--- config.mk ---
export PLATFORM = asap7
export DESIGN_NAME = sram_arbiter
export DESIGN_NICKNAME = d
export VERILOG_FILES = /design/src/rtl/sram_arb_pkg.sv /design/src/rtl/sram_arbiter.sv
export SDC_FILE = /design/constraint.sdc
export NUM_CORES = 1
export LEC_CHECK = 0
export ABC_AREA = 1
export BUFFER_PORTS_ARGS = -buffer_cell BUFx4_ASAP7_75t_R
export CAP_MARGIN = 20
export CORE_MARGIN = 3
export CORE_UTILIZATION = 50
export CORNER = WC
export DETAILED_ROUTE_END_ITERATION = 6
export HOLD_SLACK_MARGIN = 6.0
export PLACE_DENSITY = 0.77
export SYNTH_ARGS = -nofsm -noshare
export SYNTH_HDL_FRONTEND = slang
export SYNTH_SLANG_ARGS = --single-unit
--- constraint.sdc ---
# times in ps, capacitances in fF
create_clock -name clk28mhz -period 460 [get_ports clk28mhz]
set_input_delay 92 -clock clk28mhz [delete_from_list [all_inputs] [get_ports clk28mhz]]
set_output_delay 92 -clock clk28mhz [all_outputs]
set_load 10 [all_outputs]
--- src/rtl/sram_arb_pkg.sv ---
// Shared types and bus widths for the SRAM arbiter.
package sram_arb_pkg;

    localparam int SRAM_AW = 21;
    localparam int SRAM_DW = 8;

    typedef enum logic [1:0] {
        IDLE   = 2'd0,
        ACCESS = 2'd1,
        DONE   = 2'd2
    } state_t;

    typedef enum logic {
        OWN_A = 1'b0,
        OWN_B = 1'b1
    } owner_t;

endpackage

--- src/rtl/sram_arbiter.sv ---
// Two-port arbiter for the single external 8-bit SRAM.
// Port A (CPU/ULA) has priority over port B (loader/DMA). Each access is a
// fixed ACCESS_CYCLES-long SRAM cycle followed by a one-clock ack.
// The board top level owns the inout pin: sram_data = sram_data_oe ? sram_wdata : 'z.
// Optional macro SRAM_ARB_STARVE_GUARD_EN: after MAX_WAIT consecutive A grants
// over a pending B, B is granted once even if A is requesting.
//
//   state  | meaning
//   IDLE   | bus free, arbitrate and latch the winner's request
//   ACCESS | address held, write strobe / read capture over ACCESS_CYCLES clocks
//   DONE   | one-clock ack to the owner, bus released
module sram_arbiter
    import sram_arb_pkg::*;
#(
    parameter int ACCESS_CYCLES = 2,
    parameter int MAX_WAIT      = 4
) (
    input  logic               clk28mhz,
    input  logic               reset_n,
    input  logic               a_req,
    input  logic               a_we,
    input  logic [SRAM_AW-1:0] a_addr,
    input  logic [SRAM_DW-1:0] a_wdata,
    output logic [SRAM_DW-1:0] a_rdata,
    output logic               a_ack,
    input  logic               b_req,
    input  logic               b_we,
    input  logic [SRAM_AW-1:0] b_addr,
    input  logic [SRAM_DW-1:0] b_wdata,
    output logic [SRAM_DW-1:0] b_rdata,
    output logic               b_ack,
    output logic [SRAM_AW-1:0] sram_addr,
    output logic [SRAM_DW-1:0] sram_wdata,
    input  logic [SRAM_DW-1:0] sram_rdata,
    output logic               sram_data_oe,
    output logic               sram_we_n
);

    localparam int CNT_W = $clog2(ACCESS_CYCLES);
    localparam logic [CNT_W-1:0] CNT_LAST = CNT_W'(ACCESS_CYCLES - 1);
    localparam logic [CNT_W-1:0] CNT_HOLD = CNT_W'(ACCESS_CYCLES - 2);

    if (ACCESS_CYCLES < 2 || MAX_WAIT < 1) begin : g_bad_param
        $error("sram_arbiter: ACCESS_CYCLES must be >= 2 and MAX_WAIT >= 1");
    end

    state_t             state, state_nxt;
    owner_t             owner, owner_nxt;
    logic [CNT_W-1:0]   cnt, cnt_nxt;
    logic               we_r, we_nxt;
    logic [SRAM_AW-1:0] addr_nxt;
    logic [SRAM_DW-1:0] wdata_nxt;
    logic               oe_nxt, we_n_nxt;
    logic               a_ack_nxt, b_ack_nxt;
    logic [SRAM_DW-1:0] a_rdata_nxt, b_rdata_nxt;
    logic               grant_b;

`ifdef SRAM_ARB_STARVE_GUARD_EN
    localparam int WCNT_W = $clog2(MAX_WAIT + 1);
    localparam logic [WCNT_W-1:0] WCNT_MAX = WCNT_W'(MAX_WAIT);

    logic [WCNT_W-1:0] wcnt, wcnt_nxt;

    assign grant_b = b_req && (!a_req || (wcnt == WCNT_MAX));

    // Count A grants made over a waiting B; clear when B is served or not asking.
    always_comb begin
        wcnt_nxt = wcnt;
        if (state == IDLE) begin
            if (!b_req || grant_b)
                wcnt_nxt = '0;
            else if (wcnt != WCNT_MAX)
                wcnt_nxt = wcnt + WCNT_W'(1);
        end
    end

    // Wait counter register.
    always_ff @(posedge clk28mhz or negedge reset_n) begin
        if (!reset_n) wcnt <= '0;
        else          wcnt <= wcnt_nxt;
    end
`else
    assign grant_b = b_req && !a_req;
`endif

    // Next-state and next-output logic for the access sequencer.
    always_comb begin
        state_nxt   = state;
        owner_nxt   = owner;
        cnt_nxt     = cnt;
        we_nxt      = we_r;
        addr_nxt    = sram_addr;
        wdata_nxt   = sram_wdata;
        oe_nxt      = sram_data_oe;
        we_n_nxt    = sram_we_n;
        a_ack_nxt   = 1'b0;
        b_ack_nxt   = 1'b0;
        a_rdata_nxt = a_rdata;
        b_rdata_nxt = b_rdata;
        case (state)
            IDLE: begin
                if (a_req || b_req) begin
                    state_nxt = ACCESS;
                    cnt_nxt   = '0;
                    if (grant_b) begin
                        owner_nxt = OWN_B;
                        we_nxt    = b_we;
                        addr_nxt  = b_addr;
                        wdata_nxt = b_wdata;
                        oe_nxt    = b_we;
                        we_n_nxt  = !b_we;
                    end else begin
                        owner_nxt = OWN_A;
                        we_nxt    = a_we;
                        addr_nxt  = a_addr;
                        wdata_nxt = a_wdata;
                        oe_nxt    = a_we;
                        we_n_nxt  = !a_we;
                    end
                end
            end
            ACCESS: begin
                cnt_nxt = cnt + CNT_W'(1);
                // Strobe rises one clock early so data is held past the write edge.
                if (cnt == CNT_HOLD)
                    we_n_nxt = 1'b1;
                if (cnt == CNT_LAST) begin
                    state_nxt = DONE;
                    cnt_nxt   = '0;
                    oe_nxt    = 1'b0;
                    we_n_nxt  = 1'b1;
                    if (owner == OWN_A) begin
                        a_ack_nxt = 1'b1;
                        if (!we_r) a_rdata_nxt = sram_rdata;
                    end else begin
                        b_ack_nxt = 1'b1;
                        if (!we_r) b_rdata_nxt = sram_rdata;
                    end
                end
            end
            DONE: state_nxt = IDLE;
            default: state_nxt = IDLE;
        endcase
    end

    // State and registered SRAM/requester outputs; reset aborts any access.
    always_ff @(posedge clk28mhz or negedge reset_n) begin
        if (!reset_n) begin
            state        <= IDLE;
            owner        <= OWN_A;
            cnt          <= '0;
            we_r         <= 1'b0;
            sram_addr    <= '0;
            sram_wdata   <= '0;
            sram_data_oe <= 1'b0;
            sram_we_n    <= 1'b1;
            a_ack        <= 1'b0;
            b_ack        <= 1'b0;
            a_rdata      <= '0;
            b_rdata      <= '0;
        end else begin
            state        <= state_nxt;
            owner        <= owner_nxt;
            cnt          <= cnt_nxt;
            we_r         <= we_nxt;
            sram_addr    <= addr_nxt;
            sram_wdata   <= wdata_nxt;
            sram_data_oe <= oe_nxt;
            sram_we_n    <= we_n_nxt;
            a_ack        <= a_ack_nxt;
            b_ack        <= b_ack_nxt;
            a_rdata      <= a_rdata_nxt;
            b_rdata      <= b_rdata_nxt;
        end
    end

endmodule
--- asap7_excerpts/config.mk ---
# Excerpt of asap7/config.mk
# A value set with ?= is a default, which the design's own settings replace.
export DONT_USE_CELLS          = *x1p*_ASAP7* *xp*_ASAP7*
export DONT_USE_CELLS          += SDF* ICG*
export PLACE_DENSITY ?= 0.60
export MIN_ROUTING_LAYER       ?= M2
export MIN_CLK_ROUTING_LAYER   ?= M4
export MAX_ROUTING_LAYER       ?= M7
--- asap7_excerpts/tech.lef ---
# Excerpt of asap7/lef/asap7_tech_1x_201209.lef
LAYER M2
  TYPE ROUTING ;
  DIRECTION HORIZONTAL ;
  WIDTH 0.018 ;
  PITCH 0.045 0.036 ;
END M2
LAYER M3
  TYPE ROUTING ;
  DIRECTION VERTICAL ;
  PITCH 0.036 ;
  WIDTH 0.018 ;
END M3
LAYER M4
  TYPE ROUTING ;
  DIRECTION HORIZONTAL ;
  PITCH 0.048 ;
  WIDTH 0.024 ;
END M4
LAYER M5
  TYPE ROUTING ;
  DIRECTION VERTICAL ;
  PITCH 0.048 ;
  WIDTH 0.024 ;
END M5
LAYER M6
  TYPE ROUTING ;
  DIRECTION HORIZONTAL ;
  PITCH 0.064 ;
  WIDTH 0.032 ;
END M6
LAYER M7
  TYPE ROUTING ;
  DIRECTION VERTICAL ;
  PITCH 0.064 ;
  WIDTH 0.032 ;
  TYPE ROUTING ;
  DIRECTION VERTICAL ;
END M7
# Excerpt of asap7/lef/asap7sc7p5t_28_R_1x_220121a.lef
SITE asap7sc7p5t
  CLASS CORE ;
  SIZE 0.054 BY 0.270 ;
END asap7sc7p5t
--- asap7_excerpts/setRC.tcl ---
# Excerpt of asap7/setRC.tcl
# Resistance in kohm and capacitance in fF, per um of wire. Final timing uses extracted values instead.
set_layer_rc -layer M2 -resistance 4.62311E-02 -capacitance 1.84542E-01
set_layer_rc -layer M3 -resistance 3.63251E-02 -capacitance 1.53955E-01
set_layer_rc -layer M4 -resistance 2.03083E-02 -capacitance 1.89434E-01
set_layer_rc -layer M5 -resistance 1.93005E-02 -capacitance 1.71593E-01
set_layer_rc -layer M6 -resistance 1.18619E-02 -capacitance 1.76146E-01
set_layer_rc -layer M7 -resistance 1.25311E-02 -capacitance 1.47030E-01
set_wire_rc -signal -resistance 3.23151E-02 -capacitance 1.73323E-01
set_wire_rc -clock -resistance 5.13971E-02 -capacitance 1.44549E-01
--- asap7_excerpts/cells.lib ---
/* Excerpt of the cell library that the flow read, with its values unchanged. It holds, for a
   selection of cell families, the type with the most total area after synthesis (run 1). It also
   covers part of the worst setup path after synthesis (run 1). Some of that path's arcs have their
   delay table, with only the index points near the path's slews and loads. Further tables are
   examples, with their first few index points only. Units and nominal conditions, the same in each
   file, are given once. Other cells, attributes and tables are omitted. */
/* asap7/lib/NLDM/asap7sc7p5t_INVBUF_RVT_SS_nldm_220122.lib.gz */
library (asap7sc7p5t_INVBUF_RVT_SS_nldm_211120) {
  delay_model : table_lookup;
  capacitive_load_unit (1,ff);
  leakage_power_unit : "1pW";
  time_unit : "1ps";
  voltage_unit : "1V";
  nom_temperature : 100;
  nom_voltage : 0.63;
  operating_conditions (PVT_0P63V_100C) {
    process : 1;
    temperature : 100;
    voltage : 0.63;
  }
  lu_table_template (delay_template_7x7_x1) {
    variable_1 : input_net_transition;
    variable_2 : total_output_net_capacitance;
  }
  cell (INVx1_ASAP7_75t_R) {
    area : 0.04374;
    leakage_power () {
      value : 707.158;
    }
    pin (Y) {
      direction : output;
      function : "!A";
      timing () {
        related_pin : "A";
        timing_sense : negative_unate;
        timing_type : combinational;
        cell_rise (delay_template_7x7_x1) {
          index_1 ("40, 80");
          index_2 ("0.72, 1.44, 2.88");
          values ( \
            "20.1677, 26.8262, 36.9058", \
            "26.7299, 36.0015, 49.924" \
          );
        }
      }
    }
    pin (A) {
      direction : input;
      capacitance : 0.578766;
    }
  }
}
/* asap7/lib/NLDM/asap7sc7p5t_OA_RVT_SS_nldm_211120.lib.gz */
library (asap7sc7p5t_OA_RVT_SS_nldm_211120) {
  lu_table_template (delay_template_7x7_x1) {
    variable_1 : input_net_transition;
    variable_2 : total_output_net_capacitance;
  }
  cell (OAI21x1_ASAP7_75t_R) {
    area : 0.11664;
    leakage_power () {
      value : 1909.21;
    }
    pin (Y) {
      direction : output;
      function : "(!A1 * !A2) + (!B)";
      timing () {
        related_pin : "A2";
        timing_sense : negative_unate;
        timing_type : combinational;
        cell_fall (delay_template_7x7_x1) {
          index_1 ("40, 80, 160");
          index_2 ("0.72, 1.44");
          values ( \
            "18.8855, 22.7291", \
            "24.6344, 29.6402", \
            "32.2809, 39.1273" \
          );
        }
      }
    }
    pin (A1) {
      direction : input;
      capacitance : 1.02824;
    }
    pin (A2) {
      direction : input;
      capacitance : 0.874367;
    }
    pin (B) {
      direction : input;
      capacitance : 1.16756;
    }
  }
}
/* asap7/lib/NLDM/asap7sc7p5t_SEQ_RVT_SS_nldm_220123.lib */
library (asap7sc7p5t_SEQ_RVT_SS_nldm_220123) {
  lu_table_template (delay_template_7x7) {
    variable_1 : input_net_transition;
    variable_2 : total_output_net_capacitance;
  }
  power_lut_template (passive_power_template_7x1) {
    variable_1 : input_transition_time;
  }
  cell (DFFASRHQNx1_ASAP7_75t_R) {
    area : 0.37908;
    leakage_power () {
      value : 4004.39;
    }
    pin (QN) {
      direction : output;
      function : "IQN";
      timing () {
        related_pin : "CLK";
        timing_sense : non_unate;
        timing_type : rising_edge;
        cell_fall (delay_template_7x7) {
          index_1 ("5, 10, 20");
          index_2 ("2.88, 5.76, 11.52");
          values ( \
            "103.894, 124.444, 157.11", \
            "105.75, 126.286, 158.988", \
            "109.433, 129.978, 162.66" \
          );
        }
      }
    }
    pin (CLK) {
      direction : input;
      capacitance : 0.433982;
      internal_power () {
        when : "(!D * !RESETN * !SETN * !QN)";
        rise_power (passive_power_template_7x1) {
          index_1 ("5, 10, 20");
          values ( \
            "0.212268, 0.210696, 0.208206" \
          );
        }
      }
    }
    pin (D) {
      direction : input;
      capacitance : 0.527811;
    }
    pin (RESETN) {
      direction : input;
      capacitance : 0.704025;
    }
    pin (SETN) {
      direction : input;
      capacitance : 1.02641;
    }
    ff (IQN,IQNN) {
      clear : "!SETN";
      clocked_on : "CLK";
      next_state : "!D";
      preset : "!RESETN";
    }
  }
}
/* asap7/lib/NLDM/asap7sc7p5t_SIMPLE_RVT_SS_nldm_211120.lib.gz */
library (asap7sc7p5t_SIMPLE_RVT_SS_nldm_211120) {
  lu_table_template (delay_template_7x7_x1) {
    variable_1 : input_net_transition;
    variable_2 : total_output_net_capacitance;
  }
  cell (NAND2x1_ASAP7_75t_R) {
    area : 0.08748;
    leakage_power () {
      value : 1019.9;
    }
    pin (Y) {
      direction : output;
      function : "(!A) + (!B)";
      timing () {
        related_pin : "A";
        timing_sense : negative_unate;
        timing_type : combinational;
        cell_rise (delay_template_7x7_x1) {
          index_1 ("20, 40, 80");
          index_2 ("0.72, 1.44, 2.88, 5.76, 11.52, 23.04");
          values ( \
            "20.3222, 25.1208, 34.5319, 53.1347, 90.0094, 163.691", \
            "27.0473, 32.5429, 42.1174, 60.3528, 97.3364, 171.251", \
            "36.5192, 44.0199, 56.3233, 75.6876, 112.783, 186.234" \
          );
        }
      }
    }
    pin (A) {
      direction : input;
      capacitance : 0.924899;
    }
    pin (B) {
      direction : input;
      capacitance : 0.924444;
    }
  }
  cell (NOR2x1_ASAP7_75t_R) {
    area : 0.08748;
    leakage_power () {
      value : 1352.53;
    }
    pin (Y) {
      direction : output;
      function : "(!A * !B)";
      timing () {
        related_pin : "B";
        timing_sense : negative_unate;
        timing_type : combinational;
        cell_fall (delay_template_7x7_x1) {
          index_1 ("20, 40, 80");
          index_2 ("2.88, 5.76");
          values ( \
            "26.4083, 40.5106", \
            "33.9297, 48.0459", \
            "46.3748, 63.4005" \
          );
        }
      }
    }
    pin (A) {
      direction : input;
      capacitance : 0.940205;
    }
    pin (B) {
      direction : input;
      capacitance : 0.955654;
    }
  }
}
After elaboration in Yosys (flattened, before gate mapping)
Cells that the tools add are included.
{ "totals": {"in_bits": 72, "out_inout_bits": 49, "word_cells": 53, "latch_bits": 0, "regBits": 54, "ram_bits": 0, "mem_bits_ro": 0, "memories": 0} }
{ "op_classes": {"eq_ne": 3, "multipliers": 0, "n_shift": 0, "mux": 22, "bitwise_logic": 2, "div_mod_pow": 0, "n_addsub": 1, "magnitude_cmp": 0, "n_reduce_logical": 13} }
{ "op_table": {"columns": ["operator", "count"], "rows": [
  ["two-way mux 21 bit", 1],
  ["two-way mux 1 bit", 14],
  ["two-way mux 8 bit", 1],
  ["AND reduction 4 bit", 2],
  ["case mux 1 bit (2 select lines)", 3],
  ["AND reduction 2 bit", 3],
  ["two-way mux 2 bit", 2],
  ["inequality test 2 bit (second input constant)", 2],
  ["case mux 2 bit (2 select lines)", 1],
  ["logical NOT 1 bit", 3],
  ["AND reduction 3 bit", 1],
  ["== test 2 x 1 -> 1 bit (second input constant)", 1],
  ["logical NOT 2 bit", 1],
  ["inverter 1 bit", 2],
  ["nonzero test 2 bit", 1],
  ["adder 1 bit (second input constant)", 1],
  ["logical AND 1 bit", 1],
  ["logical OR 1 bit", 1]
]} }

Logic depth before layout (Yosys ltp)
Gate-level depths: netlist (run 1).
{ "depth": {"ltp_word": 5, "depth_mapped": 6, "mapped_depth_nobuf": 5} }

Worst setup path before layout (run 1)
Ideal clock, no wire load.
{ "synth_path": {"path_type": "register to register", "startpoint": "reg state[1]", "endpoint": "reg a_rdata[0]", "t_arrival_ps": 311.7, "period_less_slack_ps": 349.6, "stages_incl_launch_ff": 6, "setup_slack_ps": 110.4, "path_buffers": 0, "path_cell_list": "DFFASRHQNx1 INVx1 NOR2x1 NAND2x1 OAI21x1 NAND2x1"} }
{ "synth_between": {"elab_chain_len": 2} }
{ "synth_rtl": {"columns": ["element", "line", "rtl"], "rows": [
  ["start: declaration", "sram_arbiter.sv:47", "state_t state, state_nxt;"],
  ["start signal: assignment", "sram_arbiter.sv:162", "state <= state_nxt;"],
  ["== test 2 x 1 -> 1 bit", "sram_arbiter.sv:100", "case (state)"],
  ["AND reduction 4 bit (no source line)", null, null],
  ["end signal: assignment", "sram_arbiter.sv:172", "a_rdata <= a_rdata_nxt;"],
  ["end: declaration", "sram_arbiter.sv:24", "output logic [SRAM_DW-1:0] a_rdata,"]
]} }
No other way between the ends.
A chain may end at the register's enable or synchronous reset.

Final worst setup path (run 1)
{ "layout_path": {"startpoint": "reg state[1]", "endpoint": "reg sram_data_oe"} }
{ "layout_between": {"elab_chain_len": 3, "word_cells_on_any_way": 7} }
{ "layout_rtl": {"columns": ["element", "line", "rtl"], "rows": [
  ["== test 2 x 1 -> 1 bit or logical NOT 2 bit (tied branches)", "sram_arbiter.sv:100", null],
  ["inequality test 2 bit (no source line) or nonzero test 2 bit (tied branches)", null, null],
  ["AND reduction 3 bit (no source line)", null, null],
  ["end signal: assignment", "sram_arbiter.sv:168", "sram_data_oe <= oe_nxt;"],
  ["end: declaration", "sram_arbiter.sv:35", "output logic sram_data_oe,"]
]} }
Several ways; a longest one is shown, not always the timed one.

Cells and area after synthesis (run 1), for the excerpt's cell types
{ "synth_cells_by_type": {"columns": ["cell_type", "count", "area_um2"], "rows": [
  ["DFFASRHQNx1", 54, 20.470],
  ["OAI21x1", 75, 8.748],
  ["NAND2x1", 59, 5.161],
  ["NOR2x1", 37, 3.237],
  ["INVx1", 55, 2.406],
  ["types not in the excerpt (12)", 47, 5.628],
  ["all cells", 327, 45.650]
]} }

Cell delays on the worst setup path before layout (run 1)
Ideal clock, no wire load.
{ "synth_path_start": {"path_type": "register to register", "launch_clock_arrival_ps": 0.0} }
{ "synth_arcs": {"columns": ["cell_type", "pins", "edge_in_out", "in_slew_ps", "load_fF", "cell_delay_ps", "t_out_ps"], "rows": [
  ["DFFASRHQNx1", "CLK to QN", "rise to fall", 0.0, 4.26, 111.9, 111.9],
  ["INVx1", "A to Y", "fall to rise", 73.0, 1.48, 34.8, 146.7],
  ["NOR2x1", "B to Y", "rise to fall", 41.6, 3.23, 36.2, 182.9],
  ["NAND2x1", "A to Y", "fall to rise", 52.5, 6.99, 73.1, 255.9],
  ["OAI21x1", "A2 to Y", "rise to fall", 112.9, 0.89, 29.2, 285.1],
  ["NAND2x1", "A to Y", "fall to rise", 44.6, 0.53, 26.6, 311.7]
]} }
{ "synth_capture": {"t_arrival_ps": 311.7, "required_ps": 422.1, "setup_slack_ps": 110.4} }

==> impl_metrics.toml, run 1 <==
[run_status]
status = "finished clean"

[route]
vias = 3329
dr_wl_m4_um = 237
ant_nets = 0
wl_um = 1160
m3_length_um = 470
drt_iter0_drc = 25
drc_errors = 0
top_layer_used = "M5"
post_drt_via_cell_ratio = 5.85
routedWlPerCell_um = 2.04
wl_m2_um = 331
first_pass_iters = 4

[final_layout]
antenna_cells = 0
layout-drive-gt1-share_pct = 28.5
design_area_um2 = 62.4
area_delta_synth_final_pct = 36.7
final_nets = 572
postLayoutCoreUtil_pct = 71.5
finalNonFillerCells = 569

[worst_setup_path]
worst-path-buf-inv = 1
required_ps = 520
start_kind = "register"
cp_common_cell = "NAND2x1"
cp_slowest_stage_delay_ps = 133
cpMaxStageDelayCell = "DFFASRHQNx1"
path_max_fanout = 32
critPathKind = "reg2reg"
cpLargestDelayFamily = "flip-flops"
crit_path_cell_trace = "NAND2x1, NOR2x2, BUFx4, OAI21x1, NAND2x1"
cp.arrival_ps = 480
endpoint_kind = "register"

[synth]
yosys_warnings = 1
synth_top_flop_cell = "DFFASRHQNx1"
yosysTopAreaCellShare_pct = 44.8
synthTopCellsByArea = "DFFASRHQNx1 (45%), OAI21x1 (19%), NAND2x1 (11%)"
synthDistinctLibCells = 17
syn_area_um2 = 45.7
synth.most_common_cell = "OAI21x1"
synth-seq-cells = 54
synthArstFlopShare_pct = 100
avgSynthCellArea_um2 = 0.140
synth_cells = 327
synthTopCellsByCount = "OAI21x1 (75), NAND2x1 (59), INVx1 (55), DFFASRHQNx1 (54), NOR2x1 (37)"
ys_seq_area_share_pct = 44.8
yosys.area.top_type = "DFFASRHQNx1"

[placement]
dp_cells = 561
dp_hpwl_um = 962
gp_congestion = 0.550
dpl_cell_area_um2 = 61.5
port_buffers = 120

[clock_tree]
clk_pin_slew_worst_paths_ps = 76
cts-root-buf = "BUFx2"
clock-sinks = 54
cts_setup_buffers = 0
cts_tree = "built"
cts_max_path_buffers = 2
cts-htree-levels = 2
numCtsBuffers = 5
clk_latency_ps = 87
postCtsHoldBufs = 0

[global_routing]
overflow = 0
grtUsageTotal_pct = 5.86
grt_pass1_wl_um = 1810
grt_max_degree = 55
grt_pass1_vias = 3323

[sta]
fin_setup_tns_ps = 0
rsz0062_at_grt = "false"
period_minus_slack_ps = 419
post-route-period-util_pct = 91.2
finalSetupViolations = 0
drv_slew = 0
hold_violations = 0
fin_skew_ps = 9.52
fmax_mhz = 2380
max_slew_margin_pct = 35.4
worstMarginPinSlew_ps = 207

[floorplanning]
ios = 121
fp.coreArea_um2 = 87.2
rows = 34
chipHeight_um = 15.6
design.die.area_um2 = 242
start_util_pct = 52.3
die_x_um = 15.6

[run]
drv_cap = 0

[power]
design_power_total_w = 0.000819
irDropWorstVdd_uv = 4390
p_per_area_nw_per_um2 = 13100
p_leak_nw = 578

[hold_path]
hp-class = "in2async"
==> final cells by class <==
class                   instances  area, um^2
clock buffers                   7       0.744
clock inverters                 1      0.0875
fillers                       493        24.9
inverters                      57        2.52
multi-input cells             200        21.2
flip-flops and latches         54        20.5
well taps                      68        1.98
tie cells                      54        2.36
repair buffers                128        13.0
==> where the power goes <==
group / switching (W) / internal [W]
Combinational: 0.000384 / 0.000168
Clock: 0.0000347 / 0.0000228
Sequential: 0.0000206 / 0.000189
==> metal layers <==
layer	vias up	global-route usage (%)
M1	1299	-
M2	1719	10.2
M3	230	9.77
M4	81	5.87
M5	0	3.55
M6	0	0
M7	-	0
==> flip-flops by register name, summed over array words and instances, names as in the netlist <==
| name | cells |
|---|---|
| sram_wdata | 8 |
| a_rdata | 8 |
| cnt | 1 |
| owner | 1 |
| b_ack | 1 |
| sram_we_n | 1 |
| sram_data_oe | 1 |
| a_ack | 1 |
| state | 2 |
| b_rdata | 8 |
| sram_addr | 21 |
| we_r | 1 |
==> cell families after synthesis <==
| group | synth area share (%) |
|---|---|
| buf+inv | 8.66 |
| other cells | 0.0958 |
| simple gates | 25.5 |
| flops | 44.8 |
| compound gates | 20.9 |
==> path summary, 6_finish.rpt <==
check                           endpoint  slack, ps  startpoint  depth (start not counted)
setup / recovery            sram_data_oe         41    state[1]                          5
hold / removal             sram_addr[18]         24     reset_n                          1
setup reg to reg            sram_data_oe         41    state[1]                          5
hold reg to reg               a_rdata[0]         93  a_rdata[0]                          3
max in group asynchronous      sram_we_n        324     reset_n                          1
min in group clk28mhz      sram_addr[17]         30  b_addr[17]                          3
==> cells in the final DEF (no fill, tap or decap), drive strengths merged <==
cell,count
NAND3,16
AND3,1
TIEHI,54
OA21,1
DFFASRHQN,54
OAI21,75
AOI21,3
NAND2,60
INV,58
BUF,135
NOR2,40
AO21,4
==> what timing repair did <==
item	4_1_cts	5_1_grt
resized for setup	0	1
endpoints found under the hold margin	0	0
setup endpoints to repair	0	2
==> per-stage QoR <==
step,setup WS (ps),hold WS (ps)
after floorplan,110,49.2
after global placement,38.9,95.7
after detailed placement,28.7,96.8
after CTS,20.9,28.0
after global routing,26.7,22.3
final,40.6,23.7
No activity file was read; power rests on OpenSTA's default activity.
==> inputs of run 2 (changes only) <==
==> constraint.sdc (replaced) <==
# times in ps, capacitances in fF
create_clock -name clk28mhz -period 460 [get_ports clk28mhz]
set_input_delay 46 -clock clk28mhz [delete_from_list [all_inputs] [get_ports clk28mhz]]
set_output_delay 46 -clock clk28mhz [all_outputs]
set_load 10 [all_outputs]
==> run 2 against run 1 <==
Compared with the run above:
- total power rose by 5.6%
- hold slack got worse by 7.6 ps
- wire length grew 5.1%
- clock-buffer cell count is 1 higher
- register-to-register slack worse by 17 ps
- clock power decreased by 2%
- combinational power is 8.5% higher
- critical path depth is 1 higher
- largest cell class unchanged
- largest power group unchanged
==> impl_metrics.toml, run 2 (same netlist as run 1, synthesis figures left out) <==
[run_status]
status = "finished clean"

[power]
p_per_area_nw_per_um2 = 12800
p_leak_nw = 646
irDropWorstVdd_uv = 4500

[hold_path]
hp-class = "in2reg"

[route]
drc_errors = 0
wl_um = 1220
routedWlPerCell_um = 1.91
vias = 3632
ant_nets = 0
drt_iter0_drc = 45
post_drt_via_cell_ratio = 5.68
first_pass_iters = 3

[global_routing]
grtUsageTotal_pct = 6.21
grt_pass1_vias = 3634
grt_max_degree = 55
overflow = 0
grt_pass1_wl_um = 1930

[clock_tree]
clk_latency_ps = 86
clk_pin_slew_worst_paths_ps = 72
numCtsBuffers = 5
cts-root-buf = "BUFx2"
clock-sinks = 54
cts_tree = "built"
cts-htree-levels = 2
cts_max_path_buffers = 2

[final_layout]
finalNonFillerCells = 639
area_delta_synth_final_pct = 47.8
mostFrequentLayoutCells = "BUFx4 (121), BUFx2 (80), OAI21x1 (75)"
largest_reg_flops = 21
layout_commonest_cell = "BUFx4"
seq_area_um2 = 20.5
final_nets = 642
layout-drive-gt1-share_pct = 37.3
postLayoutCoreUtil_pct = 77.3
fillers = 476
antenna_cells = 0
multi_input_area_um2 = 21.2
regMostFlops = "sram_addr"

[sta]
period_minus_slack_ps = 436
worstMarginPinSlew_ps = 203
max_slew_margin_pct = 36.7
finalSetupViolations = 0
fin_skew_ps = 8.72
post-route-period-util_pct = 94.8
fmax_mhz = 2290
hold_violations = 0
rsz0062_at_grt = "false"
drv_slew = 0
fin_setup_tns_ps = 0
timing.hold.ws_ps = 16.1

[placement]
gp_congestion = 0.545
dp_cells = 561
port_buffers = 120
dp_hpwl_um = 959

[floorplanning]
fp.coreArea_um2 = 87.2
design.die.area_um2 = 242
rows = 34
ios = 121
die_x_um = 15.6
start_util_pct = 52.3
chipHeight_um = 15.6

[worst_setup_path]
cp_slowest_stage_delay_ps = 132
cp.arrival_ps = 498
critPathKind = "reg2reg"
crit_path_cell_trace = "NAND2x1, NOR2x2, BUFx4, OAI21x1, OAI21x1, BUFx2"
required_ps = 521
endpoint_kind = "register"
start_kind = "register"
cpMaxStageDelayCell = "DFFASRHQNx1"
path_max_fanout = 32
cp_common_cell = "OAI21x1"

[run]
drv_cap = 0
run 2: cell types whose count changed in the layout (fill, tap and decap cells not counted), sizes merged:
cell	change
BUF	+71
INV	-1
run 2: area by class of cell:
class / instances / area share (%)
multi-input cells: 200 / 31.4
well taps: 68 / 2.94
repair buffers: 198 / 26.9
flip-flops and latches: 54 / 30.3
clock buffers: 8 / 1.21
inverters: 57 / 3.74
tie cells: 54 / 3.50
run 2: timing repair:
item,4_1_cts,5_1_grt
endpoints found under the hold margin,99,1
resized for setup,0,1
setup buffers,0,0
endpoints found under the setup margin,0,20
hold buffers,69,1
run 2: path summary, 6_finish.rpt:
kind / startpoint / end / slack [ps] / depth (start not counted)
setup reg to reg: state[1] / sram_wdata[7] / 24 / 6
setup / recovery: state[1] / sram_wdata[7] / 24 / 6
min in group asynchronous: reset_n / sram_addr[18] / 31 / 3
max in group asynchronous: reset_n / sram_we_n / 332 / 3
hold reg to reg: b_rdata[5] / b_rdata[5] / 94 / 3
hold / removal: a_wdata[2] / sram_wdata[2] / 16 / 4
run 2: per-layer routing:
| layer | vias up | track usage (%) | wire length (um) |
|---|---|---|---|
| M1 | 1439 | - | - |
| M2 | 1883 | 11.0 | 348 |
| M3 | 229 | 10.6 | 516 |
| M4 | 81 | 5.82 | 231 |
| M5 | 0 | 3.71 | 125 |
| M6 | 0 | 0 | 0 |
| M7 | - | 0 | 0 |
run 2: worst max-delay path: cells and delay by family (launching register included):
| family | cells | cell delay [ps] |
|---|---|---|
| AO/OA/AOI/OAI | 2 | 67 |
| buffers and inverters | 2 | 136 |
| flip-flops | 1 | 132 |
| AND/OR/NAND/NOR | 2 | 67 |
run 2: power breakdown:
group	internal, W	switching (W)	total (W)
Sequential	0.000189	0.0000206	0.000209
Combinational	0.000203	0.000397	0.000600
Clock	0.0000233	0.0000327	0.0000561
run 2: through the flow:
step           setup slack, ps  total power (W)  cell area, um^2
2_1_floorplan              110         0.000643             48.0
3_3_place_gp              45.1         0.000769             61.5
3_5_place_dp              37.5         0.000773             61.5
4_1_cts                   13.2         0.000872             67.4
5_1_grt                   12.1         0.000900             67.5
6_report                  23.8         0.000866             67.5
==> inputs of run 3 (changes only) <==
- ABC_AREA: 1 -> not set
- PLACE_DENSITY: 0.77 -> 0.78
- SLEW_MARGIN: not set -> 20
==> run 3 against run 2 <==
Compared with the run above:
- worst setup slack gained 56 ps
- sequential cell count did not move
- combinational power shrank 18%
- fmax is 15% higher
==> impl_metrics.toml, run 3 <==
[clock_tree]
cts_setup_buffers = 0
ctsResizeCount = 0
cts_max_path_buffers = 2
clock-sinks = 54
cts-htree-levels = 2
numCtsBuffers = 5
clk_latency_ps = 87
clk_pin_slew_worst_paths_ps = 67
cts-root-buf = "BUFx2"
cts_tree = "built"

[route]
drt_iter0_drc = 75
drc_errors = 0
wl_um = 1070
vias = 3195
routedWlPerCell_um = 1.96
first_pass_iters = 3
post_drt_via_cell_ratio = 5.84
ant_nets = 0

[worst_setup_path]
r2r_slack_ps = 79
cp_slowest_stage_delay_ps = 120
cpLargestDelayFamily = "flip-flops"
path_max_fanout = 42
worst-path-buf-inv = 2
endpoint_kind = "register"
crit_path_cell_trace = "INVx1, OR3x1, BUFx5, NAND2x1, OA21x2"
start_kind = "register"
reg2regPathDepth = 5
critPathKind = "reg2reg"
required_ps = 519
crit_cells = 5
cp-endpoint = "sram_addr[2]"
reg2reg_from = "state[0]"
cp.arrival_ps = 439
r2r_end = "sram_addr[2]"
cp-startpoint = "state[0]"
cpMaxStageDelayCell = "DFFASRHQNx1"

[sta]
max_slew_margin_pct = 37.8
hold_violations = 0
post-route-period-util_pct = 82.7
fin_setup_tns_ps = 0
rsz0062_at_grt = "false"
fmax_mhz = 2630
fin_skew_ps = 10.0
finalWorstSetupSlack_ps = 79.5
drv_slew = 0
worstMarginPinSlew_ps = 199
finalSetupViolations = 0
period_minus_slack_ps = 381

[floorplanning]
die_x_um = 15.1
design.die.area_um2 = 228
fp.coreArea_um2 = 78.4
start_util_pct = 52.8
rows = 32
ios = 121
chipHeight_um = 15.1

[global_routing]
grt_pass1_vias = 3016
grtUsageTotal_pct = 5.57
use_m2_pct = 9.63
gr-usage-m4_pct = 5.61
grt-busiest-layer = "M2"
overflow = 0
grt_max_degree = 55
grt_pass1_wl_um = 1600
grt_use_m3_pct = 8.75

[power]
p_per_area_nw_per_um2 = 13400
p_leak_nw = 553
irDropWorstVdd_uv = 5480

[synth]
synth.most_common_cell = "INVx1"
syn_area_um2 = 41.4
synthArstFlopShare_pct = 100
synth_top_flop_cell = "DFFASRHQNx1"
synthTopCellsByCount = "INVx1 (55), DFFASRHQNx1 (54), NAND2x1 (47), OA21x2 (47), AO21x1 (34)"
synthDistinctLibCells = 20
synth-seq-cells = 54
synthTopCellsByArea = "DFFASRHQNx1 (49%), OA21x2 (12%), NAND2x1 (9.9%)"
yosysTopAreaCellShare_pct = 49.5
yosys.area.top_type = "DFFASRHQNx1"
ys_seq_area_share_pct = 49.5
yosys_warnings = 1
avgSynthCellArea_um2 = 0.136
synth_cells = 304

[placement]
port_buffers = 120
dp_hpwl_um = 880
dpl_cell_area_um2 = 55.9
dp_slack_ps = 95.1
gp_congestion = 0.532

[final_layout]
regMostFlops = "sram_addr"
postLayoutCoreUtil_pct = 73.2
layout-drive-gt1-share_pct = 41.4
area_delta_synth_final_pct = 38.7
antenna_cells = 0
largest_reg_flops = 21
layout_commonest_cell = "BUFx4"
fillers = 434
mostFrequentLayoutCells = "BUFx4 (120), INVx1 (55), DFFASRHQNx1 (54), TIEHIx1 (54)"
design_area_um2 = 57.4
final_nets = 554

[run]
drv_cap = 0

[hold_path]
min_path_cells = 4
hp-class = "in2reg"

[run_status]
status = "finished clean"
-- run 3: changes by cell type after synthesis, sizes merged, moves of 16 or more --
cell   previous run  this run
OA21              1        47
AO21              4        34
AND3              1        32
NOR2             40         1
NAND3            16         0
OAI21            75         0
-- run 3: cell type report --
| cell class | instances | area [um^2] | share of cell area, % |
|---|---|---|---|
| clock inverter | 1 | 0.0729 | 0.127 |
| tie | 54 | 2.36 | 4.12 |
| clock buffer | 7 | 0.510 | 0.889 |
| multi-input combinational | 171 | 15.9 | 27.6 |
| timing repair buffer | 140 | 13.8 | 24.0 |
| sequential | 54 | 20.5 | 35.7 |
| tap | 64 | 1.87 | 3.25 |
| inverter | 56 | 2.46 | 4.29 |
-- run 3: routing by layer --
| layer | part of all wire (%) | vias to the layer above | wire, um |
|---|---|---|---|
| M5 | 12 | 2 | 127 |
| M6 | 0 | 0 | 0 |
| M1 | - | 1258 | - |
| M2 | 29 | 1642 | 311 |
| M7 | 0 | - | 0 |
| M4 | 20 | 74 | 216 |
| M3 | 39 | 219 | 414 |
-- run 3: kinds of logic (layout without fill, tap and decap cells) --
logic type	Yosys count	count (layout)	share of synthesized area (%)
AO/OA/AOI/OAI	83	83	19.4
buffers and inverters	78	204	12.1
flip-flops	54	54	49.5
other	1	54	0.106
AND/OR/NAND/NOR	88	88	18.9
-- run 3: what timing repair did --
item | 4_1_cts | 5_1_grt
setup endpoints to repair | 0 | 0
hold buffers | 11 | 1
endpoints found under the hold margin | 71 | 3
-- run 3: tightest hold or removal path: cells and delay by family --
kind,cells,cell delay [ps]
buf+inv,3,64
compound gates,1,27
-- run 3: power breakdown --
group	switching [W]	internal, W	total (W)	leakage, nW
sequential	0.0000397	0.000195	0.000235	138
combinational	0.000300	0.000191	0.000491	407
clock	0.0000320	0.0000128	0.0000449	7.66
total	0.000372	0.000398	0.000770	553
-- run 3: per-stage QoR --
stage,hold WS (ps),total power [W],std cells
detailed placement,86.9,0.000733,527
floorplan,3.16,0.000621,357
CTS,9.46,0.000778,546
global placement,88.3,0.000729,527
global route,6.17,0.000799,547
finish,16.2,0.000770,547
-- run 3: worst min path at each step --
stage,from,end,slack [ps]
floorplan,reset_n,sram_we_n,3
global placement,sram_we_n,sram_we_n,88
detailed placement,sram_we_n,sram_we_n,87
CTS,reset_n,sram_addr[20],9
global route,a_req,owner,6
finish,a_req,owner,16
